==> config.mk <==
export PLATFORM = asap7
export DESIGN_NAME = boss_hp_ctrl
export DESIGN_NICKNAME = d
export VERILOG_FILES = /design/src/rtl/boss_pkg.sv /design/src/rtl/boss_hit_detect.sv /design/src/rtl/boss_hp_ctrl.sv
export SDC_FILE = /design/constraint.sdc
export NUM_CORES = 1
export LEC_CHECK = 0
export ABC_AREA = 1
export BUFFER_PORTS_ARGS = -buffer_cell BUFx2_ASAP7_75t_R
export CORE_AREA = 1 1 15.5 15.7
export CORNER = BC
export DETAILED_ROUTE_END_ITERATION = 10
export DIE_AREA = 0 0 16.5 16.7
export PLACE_DENSITY_LB_ADDON = 0.3
export SETUP_SLACK_MARGIN = 30.0
export SLEW_MARGIN = 20
export SYNTH_ARGS = -nofsm -noshare
export SYNTH_HDL_FRONTEND = slang
export SYNTH_SLANG_ARGS = --single-unit
==> constraint.sdc <==
# times in ps, capacitances in fF
create_clock -name clk -period 310 [get_ports clk]
set_input_delay 77.5 -clock clk [delete_from_list [all_inputs] [get_ports clk]]
set_output_delay 77.5 -clock clk [all_outputs]
set_load 3 [all_outputs]
==> src/rtl/boss_pkg.sv <==
// Shared boss definitions: state encoding and default geometry, also used by
// the boss sprite stage and the bullet manager.
package boss_pkg;

  typedef enum logic [1:0] {
    ALIVE  = 2'd0,
    INVULN = 2'd1,
    DYING  = 2'd2,
    DEAD   = 2'd3
  } boss_state_t;

  localparam int COORD_W    = 10;
  localparam int ID_W       = 4;
  localparam int HP_W       = 8;
  localparam int TCNT_W     = 8;

  localparam int BOSS_W_DEF = 50;
  localparam int BOSS_H_DEF = 50;
  localparam int BUL_W_DEF  = 4;
  localparam int BUL_H_DEF  = 8;

endpackage

==> src/rtl/boss_hit_detect.sv <==
// Bullet box vs boss box overlap. Coordinates are widened by one bit so that
// box right/bottom edges near the playfield limit cannot wrap. Touching edges
// do not count as overlap.
module boss_hit_detect
  import boss_pkg::*;
#(
  parameter int BOSS_W = BOSS_W_DEF,
  parameter int BOSS_H = BOSS_H_DEF,
  parameter int BUL_W  = BUL_W_DEF,
  parameter int BUL_H  = BUL_H_DEF
) (
  input  logic [COORD_W-1:0] boss_x_i,
  input  logic [COORD_W-1:0] boss_y_i,
  input  logic [COORD_W-1:0] bul_x_i,
  input  logic [COORD_W-1:0] bul_y_i,
  output logic               overlap_o
);

  localparam int XW = COORD_W + 1;

  logic [XW-1:0] bsx, bsy, bux, buy;

  assign bsx = {1'b0, boss_x_i};
  assign bsy = {1'b0, boss_y_i};
  assign bux = {1'b0, bul_x_i};
  assign buy = {1'b0, bul_y_i};

  assign overlap_o = (bux + XW'(BUL_W) > bsx) && (bux < bsx + XW'(BOSS_W)) &&
                     (buy + XW'(BUL_H) > bsy) && (buy < bsy + XW'(BOSS_H));

endmodule

==> src/rtl/boss_hp_ctrl.sv <==
// Boss health and hit resolution. Resolves presented bullets into damage and
// sequences the boss stage through death and respawn, paced by move_tick.
//
//   state  | meaning
//   -------+---------------------------------------------------------------
//   ALIVE  | vulnerable; an overlapping bullet costs one hp
//   INVULN | post-hit grace; bullets consumed without damage, blink active
//   DYING  | explosion shown (boom), DEATH_TICKS ticks
//   DEAD   | still boom, RESPAWN_TICKS ticks, then revive with full hp
module boss_hp_ctrl
  import boss_pkg::*;
#(
  parameter int BOSS_W        = BOSS_W_DEF,
  parameter int BOSS_H        = BOSS_H_DEF,
  parameter int BUL_W         = BUL_W_DEF,
  parameter int BUL_H         = BUL_H_DEF,
  parameter int HP_MAX        = 10,
  parameter int INVULN_TICKS  = 8,
  parameter int DEATH_TICKS   = 64,
  parameter int RESPAWN_TICKS = 128
) (
  input  logic               clk,
  input  logic               rst,
  input  logic               move_tick_i,
  input  logic [COORD_W-1:0] boss_x_i,
  input  logic [COORD_W-1:0] boss_y_i,
  input  logic               bul_valid_i,
  input  logic [ID_W-1:0]    bul_id_i,
  input  logic [COORD_W-1:0] bul_x_i,
  input  logic [COORD_W-1:0] bul_y_i,
  output logic               hit_valid_o,
  output logic [ID_W-1:0]    hit_id_o,
  output logic [HP_W-1:0]    hp_o,
  output logic               boom_o,
  output logic               revive_o,
  output logic               kill_o,
  output logic               blink_o
);

  localparam logic [HP_W-1:0]   HP_RST   = HP_W'(HP_MAX);
  localparam logic [TCNT_W-1:0] INV_TC   = TCNT_W'(INVULN_TICKS - 1);
  localparam logic [TCNT_W-1:0] DEATH_TC = TCNT_W'(DEATH_TICKS - 1);
  localparam logic [TCNT_W-1:0] RESP_TC  = TCNT_W'(RESPAWN_TICKS - 1);

  boss_state_t       state_q, state_d;
  logic [TCNT_W-1:0] tcnt_q, tcnt_d;
  logic [HP_W-1:0]   hp_q, hp_d;
  logic              hit_valid_q, hit_d;
  logic [ID_W-1:0]   hit_id_q;
  logic              kill_q, kill_d;
  logic              revive_q, revive_d;
  logic              boom_q;
  logic              blink_q;
  logic              overlap;
  logic              hit_req;

  boss_hit_detect #(
    .BOSS_W (BOSS_W),
    .BOSS_H (BOSS_H),
    .BUL_W  (BUL_W),
    .BUL_H  (BUL_H)
  ) u_hit_detect (
    .boss_x_i  (boss_x_i),
    .boss_y_i  (boss_y_i),
    .bul_x_i   (bul_x_i),
    .bul_y_i   (bul_y_i),
    .overlap_o (overlap)
  );

  assign hit_req = bul_valid_i && overlap;

  // Next state, tick counter, hp and event pulses; a hit in ALIVE takes
  // priority over a coincident move_tick so the new state starts from tcnt=0.
  always_comb begin
    state_d  = state_q;
    tcnt_d   = tcnt_q;
    hp_d     = hp_q;
    hit_d    = 1'b0;
    kill_d   = 1'b0;
    revive_d = 1'b0;
    case (state_q)
      ALIVE: begin
        if (hit_req) begin
          hit_d  = 1'b1;
          tcnt_d = '0;
          if (hp_q <= HP_W'(1)) begin
            hp_d    = '0;
            kill_d  = 1'b1;
            state_d = DYING;
          end else begin
            hp_d    = hp_q - HP_W'(1);
            state_d = INVULN;
          end
        end else if (move_tick_i) begin
          tcnt_d = tcnt_q + TCNT_W'(1);
        end
      end
      INVULN: begin
        hit_d = hit_req;
        if (move_tick_i) begin
          if (tcnt_q == INV_TC) begin
            state_d = ALIVE;
            tcnt_d  = '0;
          end else begin
            tcnt_d = tcnt_q + TCNT_W'(1);
          end
        end
      end
      DYING: begin
        if (move_tick_i) begin
          if (tcnt_q == DEATH_TC) begin
            state_d = DEAD;
            tcnt_d  = '0;
          end else begin
            tcnt_d = tcnt_q + TCNT_W'(1);
          end
        end
      end
      DEAD: begin
        if (move_tick_i) begin
          if (tcnt_q == RESP_TC) begin
            state_d  = ALIVE;
            tcnt_d   = '0;
            hp_d     = HP_RST;
            revive_d = 1'b1;
          end else begin
            tcnt_d = tcnt_q + TCNT_W'(1);
          end
        end
      end
      default: begin
        state_d = ALIVE;
        tcnt_d  = '0;
      end
    endcase
  end

  // State register; all outputs are registered from the next-state values.
  always_ff @(posedge clk or posedge rst) begin
    if (rst) begin
      state_q     <= ALIVE;
      tcnt_q      <= '0;
      hp_q        <= HP_RST;
      hit_valid_q <= 1'b0;
      hit_id_q    <= '0;
      kill_q      <= 1'b0;
      revive_q    <= 1'b0;
      boom_q      <= 1'b0;
      blink_q     <= 1'b0;
    end else begin
      state_q     <= state_d;
      tcnt_q      <= tcnt_d;
      hp_q        <= hp_d;
      hit_valid_q <= hit_d;
      if (hit_d) hit_id_q <= bul_id_i;
      kill_q      <= kill_d;
      revive_q    <= revive_d;
      boom_q      <= (state_d == DYING) || (state_d == DEAD);
      blink_q     <= (state_d == INVULN) && tcnt_d[1];
    end
  end

  assign hit_valid_o = hit_valid_q;
  assign hit_id_o    = hit_id_q;
  assign hp_o        = hp_q;
  assign boom_o      = boom_q;
  assign revive_o    = revive_q;
  assign kill_o      = kill_q;
  assign blink_o     = blink_q;

endmodule

======== Word level (Yosys, flattened, before mapping) ========
Index checks and enable logic that the tools add are counted.
cells by class
  magnitude comparators ................... 5
  reductions and logical operators ........ 10
  equality and inequality tests ........... 15
  $add $sub $neg .......................... 6
  multiplexer cells ....................... 31
operators with widths
  cell                                                             number
  two-way mux 8 bit                                                12
  case mux 8 bit (4 select lines)                                  1
  adder 10 x 6 -> 11 bit (second input constant)                   2
  > comparator 11 x 10 -> 1 bit                                    2
  < comparator 10 x 11 -> 1 bit                                    2
  two-way mux 2 bit                                                8
  case mux 8 bit (2 select lines)                                  1
  adder 10 x 3 -> 11 bit (second input constant)                   1
  adder 10 x 4 -> 11 bit (second input constant)                   1
  inequality test 2 bit (second input constant)                    5
  adder 8 x 1 -> 8 bit (second input constant)                     1
  equality test 2 bit (second input constant)                      4
  equality test 8 x 3 -> 1 bit (second input constant)             1
  equality test 8 x 6 -> 1 bit (second input constant)             1
  equality test 8 x 7 -> 1 bit (second input constant)             1
  less-or-equal comparator 8 x 1 -> 1 bit (second input constant)  1
  case mux 2 bit (4 select lines)                                  1
  AND reduction 4 bit                                              2
  subtractor 8 x 1 -> 8 bit (second input constant)                1
  two-way mux 1 bit                                                7
  logical AND 1 bit                                                5
  equality test 2 x 1 -> 1 bit (second input constant)             2
  inequality test 3 bit (second input constant)                    1
  zero test 2 bit                                                  1
  other kinds (3)                                                  3
storage, ports and cells
  logic and storage cells ................. 77
  register bits after elaboration ......... 27
  output and inout bits ................... 17

======== Logic depth before layout (Yosys ltp) ========
Gate-level depths: netlist (run 1).
  depth after elaboration ................. 10
  mapped depth ............................ 16

======== Modules after synthesis ========
Synthesis (run 1) repeated with hierarchy kept, for this count alone.
unflattened totals
  cells, all modules ...................... 445
  area, all modules ....................... 52.605 um^2
modules (own cells, without submodules)
  module           instances  cells an instance  area each (um^2)
  boss_hit_detect  1          269                28.752
  boss_hp_ctrl     1          176                23.853

======== Least setup slack after synthesis (run 1) ========
OpenSTA, ideal clock, no wires.
  kind .................................... input -> register
  from .................................... input port boss_x_i[1]
  to ...................................... register hp_q[0], in the netlist hp_o[0]
  stages on the path ...................... 15
  setup time .............................. 15.1 ps
  arrival time ............................ 310.3 ps
  path slack .............................. -15.4 ps
  required time ........................... 294.9 ps
  path through ............................ BUFx6f -> NAND2x2 -> OAI21x1 -> OAI21x1 -> NAND2x2 -> NOR2x2 -> AOI21x1 -> INVx3 -> NOR2x2 -> NOR2x2 -> NAND2x2 -> NOR3x2 -> AOI21x1 -> NAND2x1 -> NAND2x1
between the ends
  longest elaborated chain between the ends .. 8
  elaborated cells between the ends (all ways) .. 9
RTL lines
  what                               line                   source
  start: declaration                 boss_hp_ctrl.sv:25     input logic [COORD_W-1:0] boss_x_i,
  adder 10 x 6 -> 11 bit             boss_hit_detect.sv:28  assign overlap_o = (bux + XW'(BUL_W) > bsx) && (bux < bsx + XW'(BOSS_W)) &&
  < comparator 10 x 11 -> 1 bit      boss_hit_detect.sv:28
  logical AND 1 bit * (2 in a row)   boss_hit_detect.sv:28
  logical AND 1 bit *                boss_hit_detect.sv:29  (buy + XW'(BUL_H) > bsy) && (buy < bsy + XW'(BOSS_H));
  logical AND 1 bit *                boss_hp_ctrl.sv:70     assign hit_req = bul_valid_i && overlap;
  inequality test 2 bit (no line) *  n/a
  AND reduction 4 bit (no line) *    n/a
  end signal: assignment             boss_hp_ctrl.sv:153    hp_q <= hp_d;
  end: declaration                   boss_hp_ctrl.sv:47     logic [HP_W-1:0] hp_q, hp_d;
Mark *: on every way between the ends. The rest lies on a longest branch, timed or not.
A chain may end at the register's enable or synchronous reset.

======== Worst setup path in the final report (run 1) ========
  from .................................... input port boss_x_i[2]
  to ...................................... register hp_q[5], in the netlist hp_o[5]
Same word-level chain as after synthesis.

==> impl_metrics.toml, run 1 <==
[placed_design]
dp_worst_setup_slack_ps = -13.4
gp_congestion = 0.546
dp.cells = 827
place_hpwl_microns = 972
post_dp_cell_area_sq_um = 76.1
port-buffer-count = 64

[synthesis]
seq_area_frac_synth_pct = 16.4
syn_inst = 555
syn_area_sq_um = 59.9
postSynthAreaPerCell_sq_um = 0.108
ys_ff_latch = 26
synth_area_leaders = "DFFASRHQNx1 16%, NAND2x1 14%, OAI21x1 9.7%"
synth_warnings = 1
ys_async_sr_fraction_pct = 100
ys.flop_type = "DFFASRHQNx1"
yosysUniqueCellTypes = 33
netlist.area_leader.share_pct = 16.4
yosys.area.top_type = "DFFASRHQNx1"

[clock_network]
clk_latency_ps = 41
cts_max_level = 1
cts_max_path_buffers = 2
holdBufCountCts = 0
tritoncts = "done"
clk_pin_slew_ps = 20
cts_sinks = 26
clockRootBuffer = "BUFx4"
cts_made_buffers = 3

[run_status]
status = "finished, final reports clean"

[power]
vdd_ir_drop_max_mv = 1.98
powerDensity_mw_per_mm2 = 7130
finalPower_mw = 0.560
leakagePower_nw = 50.0

[floorplanning]
die_w_microns = 16.5
start_util_pct = 28.4
core_sq_um = 211
io_pins = 65
rows = 54
die_y_microns = 16.7
dieArea_sq_um = 276

[sta]
period_share_pct = 89.9
hold_viol = 0
finClkSkew_ps = 2.54
slew-limit-headroom_pct = 73.7
rsz0062_at_grt = "true"
layout_setup_ws_ps = 31.4
setup_viol_count_final = 0
fin_crit_ps = 279
drv_slew = 0
worst_slew_pin_slew_ps = 84.2
fmax_mhz = 3590

[flow_run]
max_cap_viol_count = 0

[final_layout]
area_growth_pct = 31.2
drive_above_1_share_pct = 38.0
final_cells = 840
layout_common_cells = "99 x INVx1, 94 x BUFx3, 90 x NAND2x1, 59 x BUFx2, 58 x NOR2x1"
nNetsFinal = 781
antenna_cells = 0
layout_commonest_cell = "INVx1"
postLayoutCellArea_sq_um = 78.6

[detailed_routing]
vias = 4509
viasPerCell = 5.37
ant_nets = 0
drc = 0
wl_per_cell_microns = 1.27
drt_iter0_markers = 68
dr.pass1.iters = 2
drt-total-wl_microns = 1070

[global_route]
overflow = 0
grt_max_degree = 15
grt_pass1_wl_microns = 1850
grt_use_total_pct = 4.88
grt_pass1_vias = 4440

[critical_path]
worstPathMaxFanout = 7
critical_path_required_ps = 338
arrival_ps = 306
endpoint_kind = "flop"
crit_type = "in2reg"
cp-start-kind = "input pin"

[hold_path]
worst_hold_path_type = "reg2reg"
[per-layer routing]
layer	GRT usage, %	wire, microns	up-vias
M6	0	0	0
M4	1.27	69	29
M7	0	0	-
M2	11.6	455	2337
M3	10.0	516	101
M1	-	-	2042
M5	0.776	26	0
[cell families (layout without fill, tap and decap cells)]
| kind of cell | count (synthesis) | count (layout) | share of synthesized area (%) |
|---|---|---|---|
| other | 1 | 26 | 0.0730 |
| xor gates and xnor gates | 36 | 36 | 9.64 |
| adders and majority gates | 6 | 6 | 1.31 |
| and+or+nand+nor | 243 | 243 | 40.2 |
| buffers and inverters | 128 | 280 | 10.6 |
| DFF | 26 | 26 | 16.4 |
| AOI/OAI and AO/OA | 115 | 115 | 21.7 |
[layout make-up]
| cell class | count | area (sq um) |
|---|---|---|
| multi-input cells | 400 | 44.6 |
| flip-flops and latches | 26 | 9.86 |
| repair buffers | 165 | 14.4 |
| tie cells | 26 | 1.14 |
| well taps | 108 | 3.15 |
| clock buffers | 4 | 0.481 |
| inverters | 111 | 5.04 |
| fillers | 1159 | 132 |
[critical path: stages]
cell	delay, ps
BUFx4f	11
NAND2x2	7
OAI21x1	23
XOR2x2	36
XOR2x2	27
OAI21x1	9
NOR2x1	12
OAI21x1	11
OAI21x1	17
NOR3x2	21
AOI21x1	14
BUFx6f	18
NAND2x1	8
NAND2x1	8
[where the power goes]
part / internal, mW / total (mW) / switching [mW] / leakage [nW]
logic: 0.168 / 0.355 / 0.187 / 46.9
registers: 0.111 / 0.130 / 0.0183 / 2.77
clock network: 0.0379 / 0.0754 / 0.0375 / 0.381
[cells in the mapped netlist, types with 3 or more instances]
master,n
AND2x2,21
AND3x1,17
AO21x1,14
AOI21x1,42
BUFx2,12
BUFx3,3
DFFASRHQNx1,26
INVx1,108
MAJx2,6
NAND2x1,99
NAND2x2,5
NAND3x1,19
NOR2x1,63
NOR2x2,4
NOR3x1,6
OA21x2,6
OAI21x1,50
XNOR2x2,5
XOR2x2,31
[state kept, by name, indices dropped and copies added, names as in the netlist]
register / cells
kill_o: 1
hit_id_o: 4
boom_o: 1
hit_valid_o: 1
hp_o: 8
blink_o: 1
tcnt_q: 8
revive_o: 1
state_q: 1
[metrics by stage]
stage / util [%] / TNS, ps / hold WS [ps]
2_1_floorplan: - / -146 / 36.8
5_1_grt: 37.3 / 0 / 40.3
4_1_cts: 36.3 / 0 / 38.3
6_report: 37.3 / 0 / 38.1
3_3_place_gp: 36.1 / -214 / 38.3
3_5_place_dp: 36.1 / -228 / 38.2
[path summary, 6_finish.rpt]
| path | slack (ps) | end | startpoint | cells after the start |
|---|---|---|---|---|
| worst max-delay path | 31 | hp_o[5] | boss_x_i[2] | 14 |
| worst min-delay path | 38 | tcnt_q[2] | tcnt_q[2] | 1 |
| worst max register to register | 40 | hp_o[4] | tcnt_q[0] | 13 |
| worst min register to register | 38 | tcnt_q[2] | tcnt_q[2] | 1 |
| max in group asynchronous | 204 | tcnt_q[6] | rst | 3 |
| min in group asynchronous | 52 | kill_o | rst | 2 |
[timing repair]
action | 4_1_cts | 5_1_grt
setup endpoints to repair | 2 | 23
setup buffers | 0 | 9
gates resized for setup | 1 | 32
pin swaps | 0 | 35
gates cloned | 0 | 0
Note: power is estimated with default switching activity, not from simulation.
==> inputs of run 2 (changes only) <==
- PLACE_DENSITY: unset -> 0.54
- PLACE_DENSITY_LB_ADDON: 0.3 -> unset
==> run 2 against run 1 <==
Cell count up 0.48%. Critical path type unchanged. Largest power group unchanged. Setup slack gained 2.6 ps. Via count rose by 1.8%. Highest routed layer unchanged. Largest cell class unchanged.
==> impl_metrics.toml, run 2 (synthesized netlist as in run 1, its figures left out) <==
[critical_path]
crit_start = "bul_x_i[3]"
cp-start-kind = "input pin"
endpoint_kind = "flop"
crit_type = "in2reg"
critical_path_required_ps = 338
worstPathMaxFanout = 7
arrival_ps = 304
r2r-start = "tcnt_q[0]"

[sta]
hold_viol = 0
fmax_mhz = 3620
drv_slew = 0
fin_crit_ps = 276
period_share_pct = 89.0
setup_viol_count_final = 0
worst_slew_pin_slew_ps = 94.4
slew-limit-headroom_pct = 70.5
rsz0062_at_grt = "true"
finClkSkew_ps = 2.92
layout_setup_ws_ps = 34.0

[power]
p_comb_share_pct = 64.1
leakagePower_nw = 50.9
powerDensity_mw_per_mm2 = 7190
pwr-share-clk_pct = 13.3
vdd_ir_drop_max_mv = 2.03
power.switching_mw = 0.245
seqPwrFrac_pct = 22.6
switching_share_pct = 42.9
finalPower_mw = 0.570
p_int_mw = 0.326

[flow_run]
max_cap_viol_count = 0

[detailed_routing]
drc = 0
dr_wl_m4_microns = 77
drt-total-wl_microns = 1080
wl_per_cell_microns = 1.27
wl_m3_microns = 525
dr.pass1.iters = 2
vias = 4588
drt_iter0_markers = 43
route.layer.m2.wl_microns = 449
ant_nets = 0
viasPerCell = 5.44

[floorplanning]
dieArea_sq_um = 276
io_pins = 65
rows = 54
die_y_microns = 16.7
die_w_microns = 16.5
core_sq_um = 211
start_util_pct = 28.4

[clock_network]
cts_max_path_buffers = 2
holdBufCountCts = 0
cts_sinks = 26
tritoncts = "done"
clk_latency_ps = 41
cts_made_buffers = 3
clk_pin_slew_ps = 19
clockRootBuffer = "BUFx4"
cts_max_level = 1

[global_route]
grt_pass1_wl_microns = 1870
grt_use_total_pct = 4.94
overflow = 0
grt_max_degree = 15
grt_pass1_vias = 4425

[final_layout]
antenna_cells = 0
layout_commonest_cell = "INVx1"
layout_common_cells = "99 x INVx1, 98 x BUFx3, 91 x NAND2x1, 58 x NOR2x1, 55 x BUFx2"
area_growth_pct = 32.4
nNetsFinal = 785
drive_above_1_share_pct = 38.3
final_cells = 844
utilization_pct = 37.6
final.fill_count = 1155

[run_status]
status = "finished, final reports clean"

[hold_path]
hold_start = "tcnt_q[3]"
worst_hold_path_type = "reg2reg"

[placed_design]
dp.cells = 827
dp_worst_setup_slack_ps = -13.3
port-buffer-count = 64
place_hpwl_microns = 991
gp_congestion = 0.540
-- run 2: layout make-up --
class / instances / area, sq um / area share, %
flip-flops and latches: 26 / 9.86 / 12.4
multi-input cells: 400 / 44.6 / 56.2
inverters: 111 / 5.04 / 6.36
repair buffers: 169 / 15.1 / 19.0
tie cells: 26 / 1.14 / 1.43
clock buffers: 4 / 0.481 / 0.606
well taps: 108 / 3.15 / 3.97
-- run 2: critical path, cell delays in order --
cell     delay (ps)
BUFx12f          10
NAND2x2          15
BUFx6f           16
XOR2x2           25
AOI21x1          10
NAND3x1          18
BUFx3            18
NOR3x1            9
NOR2x1           11
OAI21x1           9
OAI21x1          10
NOR3x2           21
AOI21x1          13
BUFx6f           17
NAND2x1           9
NAND2x1           8
-- run 2: repair_timing --
action,CTS,global route
setup buffers,0,13
endpoints found under the hold margin,0,0
endpoints found under the setup margin,0,23
gates resized for setup,0,42
-- run 2: through the flow --
| stage | hold slack [ps] | cell area [sq um] | setup TNS (ps) |
|---|---|---|---|
| after global routing | 42.2 | 79.3 | 0 |
| after floorplan | 36.8 | 61.7 | -146 |
| after global placement | 38.7 | 76.3 | -201 |
| final | 40.3 | 79.3 | 0 |
| after detailed placement | 38.9 | 76.3 | -226 |
| after CTS | 39.0 | 76.8 | 0 |
-- run 2: worst paths after layout --
path                       cells after the start   endpoint  slack [ps]
setup / recovery                              16    hp_o[6]          34
hold / removal                                 1  tcnt_q[3]          40
setup reg to reg                              13    hp_o[1]          40
hold reg to reg                                1  tcnt_q[3]          40
max in group asynchronous                      3  tcnt_q[3]         199
min in group asynchronous                      2     kill_o          54
-- run 2: layer usage --
layer  share of wire [%]  track usage, %
M2                    42            11.5
M3                    49            10.3
M4                   7.2            1.27
M5                   2.1           0.791
M6                     0               0
M7                     0               0
-- run 2: power by group through the flow --
stage               Sequential, mW  Combinational [mW]  Clock (mW)
floorplan                    0.129               0.271           0
global placement             0.133               0.347           0
detailed placement           0.133               0.349           0
CTS                          0.130               0.349      0.0778
global route                 0.131               0.385      0.0812
finish                       0.129               0.366      0.0757
==> inputs of run 3 (changes only) <==
- RECOVER_POWER: unset -> 100
==> run 3 against run 2 <==
Core utilization fell by 0.20 points. Power fell by 0.36%. Register-to-register slack got worse by 3 ps. Combinational power barely moved. Sequential share of layout area rose by 0.067 points. Via count fell by 0.11%. Fmax fell by 3.8%. Cell area fell by 0.53%. Largest power group unchanged. Highest routed layer unchanged.
==> impl_metrics.toml, run 3 (synthesized netlist as in run 1, its figures left out) <==
[run_status]
status = "finished, final reports clean"

[placed_design]
place_hpwl_microns = 991
dp.cells = 827
gp_congestion = 0.540
port-buffer-count = 64

[detailed_routing]
ant_nets = 0
drt_iter0_markers = 48
dr_wl_m4_microns = 77
dr.pass1.iters = 2
drc = 0
wl_per_cell_microns = 1.28
route.layer.m2.wl_microns = 451
drt-total-wl_microns = 1080
vias = 4583
wl_m3_microns = 525
viasPerCell = 5.43

[sta]
setup_viol_count_final = 0
rsz0062_at_grt = "true"
fin_crit_ps = 287
hold_viol = 0
period_share_pct = 92.6
fmax_mhz = 3480
finClkSkew_ps = 2.90
drv_slew = 0
setup_tns_ps = 0
worst_slew_pin_slew_ps = 94.5
slew-limit-headroom_pct = 70.5

[final_layout]
layout.area.seq_sq_um = 9.86
final_cells = 844
final.fill_count = 1160
utilization_pct = 37.4
area_growth_pct = 31.7
nNetsFinal = 785
drive_above_1_share_pct = 37.8
layout_commonest_cell = "INVx1"
multiInputGateArea_sq_um = 44.4
antenna_cells = 0
layout_common_cells = "100 x INVx1, 94 x BUFx3, 92 x NAND2x1, 61 x BUFx2, 58 x NOR2x1"

[power]
leakagePower_nw = 50.2
powerDensity_mw_per_mm2 = 7200
vdd_ir_drop_max_mv = 2.02

[clock_network]
clk_pin_slew_ps = 19
clockRootBuffer = "BUFx4"
tritoncts = "done"
cts_max_path_buffers = 2
cts_max_level = 1
cts_sinks = 26
clk_latency_ps = 41
cts_made_buffers = 3

[global_route]
grt_pass1_wl_microns = 1870
grt_use_m4_pct = 1.27
grt_max_degree = 15
grt_pass1_vias = 4425
gr-usage-m2_pct = 11.5
grtUsagem3_pct = 10.3
grt_use_total_pct = 4.94
overflow = 0
grt_busiest_layer = "M2"

[floorplanning]
rows = 54
die_w_microns = 16.5
die_y_microns = 16.7
io_pins = 65
dieArea_sq_um = 276
core_sq_um = 211
start_util_pct = 28.4

[critical_path]
arrival_ps = 314
crit_type = "in2reg"
critical_path_required_ps = 337
cp-start-kind = "input pin"
worstPathMaxFanout = 5
endpoint_kind = "flop"

[hold_path]
worst_hold_path_type = "reg2reg"

[flow_run]
max_cap_viol_count = 0
run 3: path summary, 6_finish.rpt:
kind	depth (start not counted)	startpoint	endpoint	slack (ps)
worst max-delay path	15	bul_x_i[3]	tcnt_q[4]	23
worst min-delay path	1	tcnt_q[3]	tcnt_q[3]	40
worst max register to register	13	tcnt_q[0]	hp_o[1]	37
worst min register to register	1	tcnt_q[3]	tcnt_q[3]	40
max in group asynchronous	3	rst	tcnt_q[3]	195
min in group asynchronous	2	rst	hp_o[6]	54
run 3: cell type report:
| class | instances | area share, % |
|---|---|---|
| clock buffers | 4 | 0.610 |
| well taps | 108 | 3.99 |
| flip-flops and latches | 26 | 12.5 |
| inverters | 111 | 6.37 |
| multi-input cells | 400 | 56.2 |
| tie cells | 26 | 1.44 |
| repair buffers | 169 | 18.9 |
run 3: what timing repair did:
| action | in CTS | in global routing |
|---|---|---|
| endpoints found under the setup margin | 0 | 23 |
| hold endpoints to repair | 0 | 0 |
| setup buffers | 0 | 13 |
| hold buffers | 0 | 0 |
| resized for setup | 0 | 42 |
run 3: per-stage QoR:
step	power, mW	setup slack (ps)	hold slack [ps]	instance area, sq um
6_report	0.568	23.0	40.3	78.9
5_1_grt	0.595	14.8	42.2	78.9
4_1_cts	0.557	30.5	39.0	76.8
3_5_place_dp	0.481	-13.3	38.9	76.3
3_3_place_gp	0.480	-12.8	38.7	76.3
2_1_floorplan	0.400	-14.4	36.8	61.7
run 3: layer usage:
metal  vias to the layer above  part of all wire [%]
M4                          31                   7.1
M2                        2373                    42
M7                           -                     0
M3                         128                    49
M1                        2051                     -
M5                           0                   2.1
M6                           0                     0
run 3: where the power goes:
part,internal (mW),total [mW],switching (mW),leakage (nW)
Combinational,0.176,0.364,0.188,47.0
Clock,0.0379,0.0757,0.0378,0.381
Sequential,0.111,0.129,0.0176,2.77
run 3: worst max-delay path, stage by stage:
cell     delay (ps)
BUFx12f          10
NAND2x2          15
BUFx6f           16
XOR2x2           25
AOI21x1          10
NAND3x1          18
BUFx2            20
NOR3x1           10
NOR2x1           11
OAI21x1           9
OAI21x1           8
NOR3x1           27
AOI21x1          18
INVx1            22
OAI21x1          13
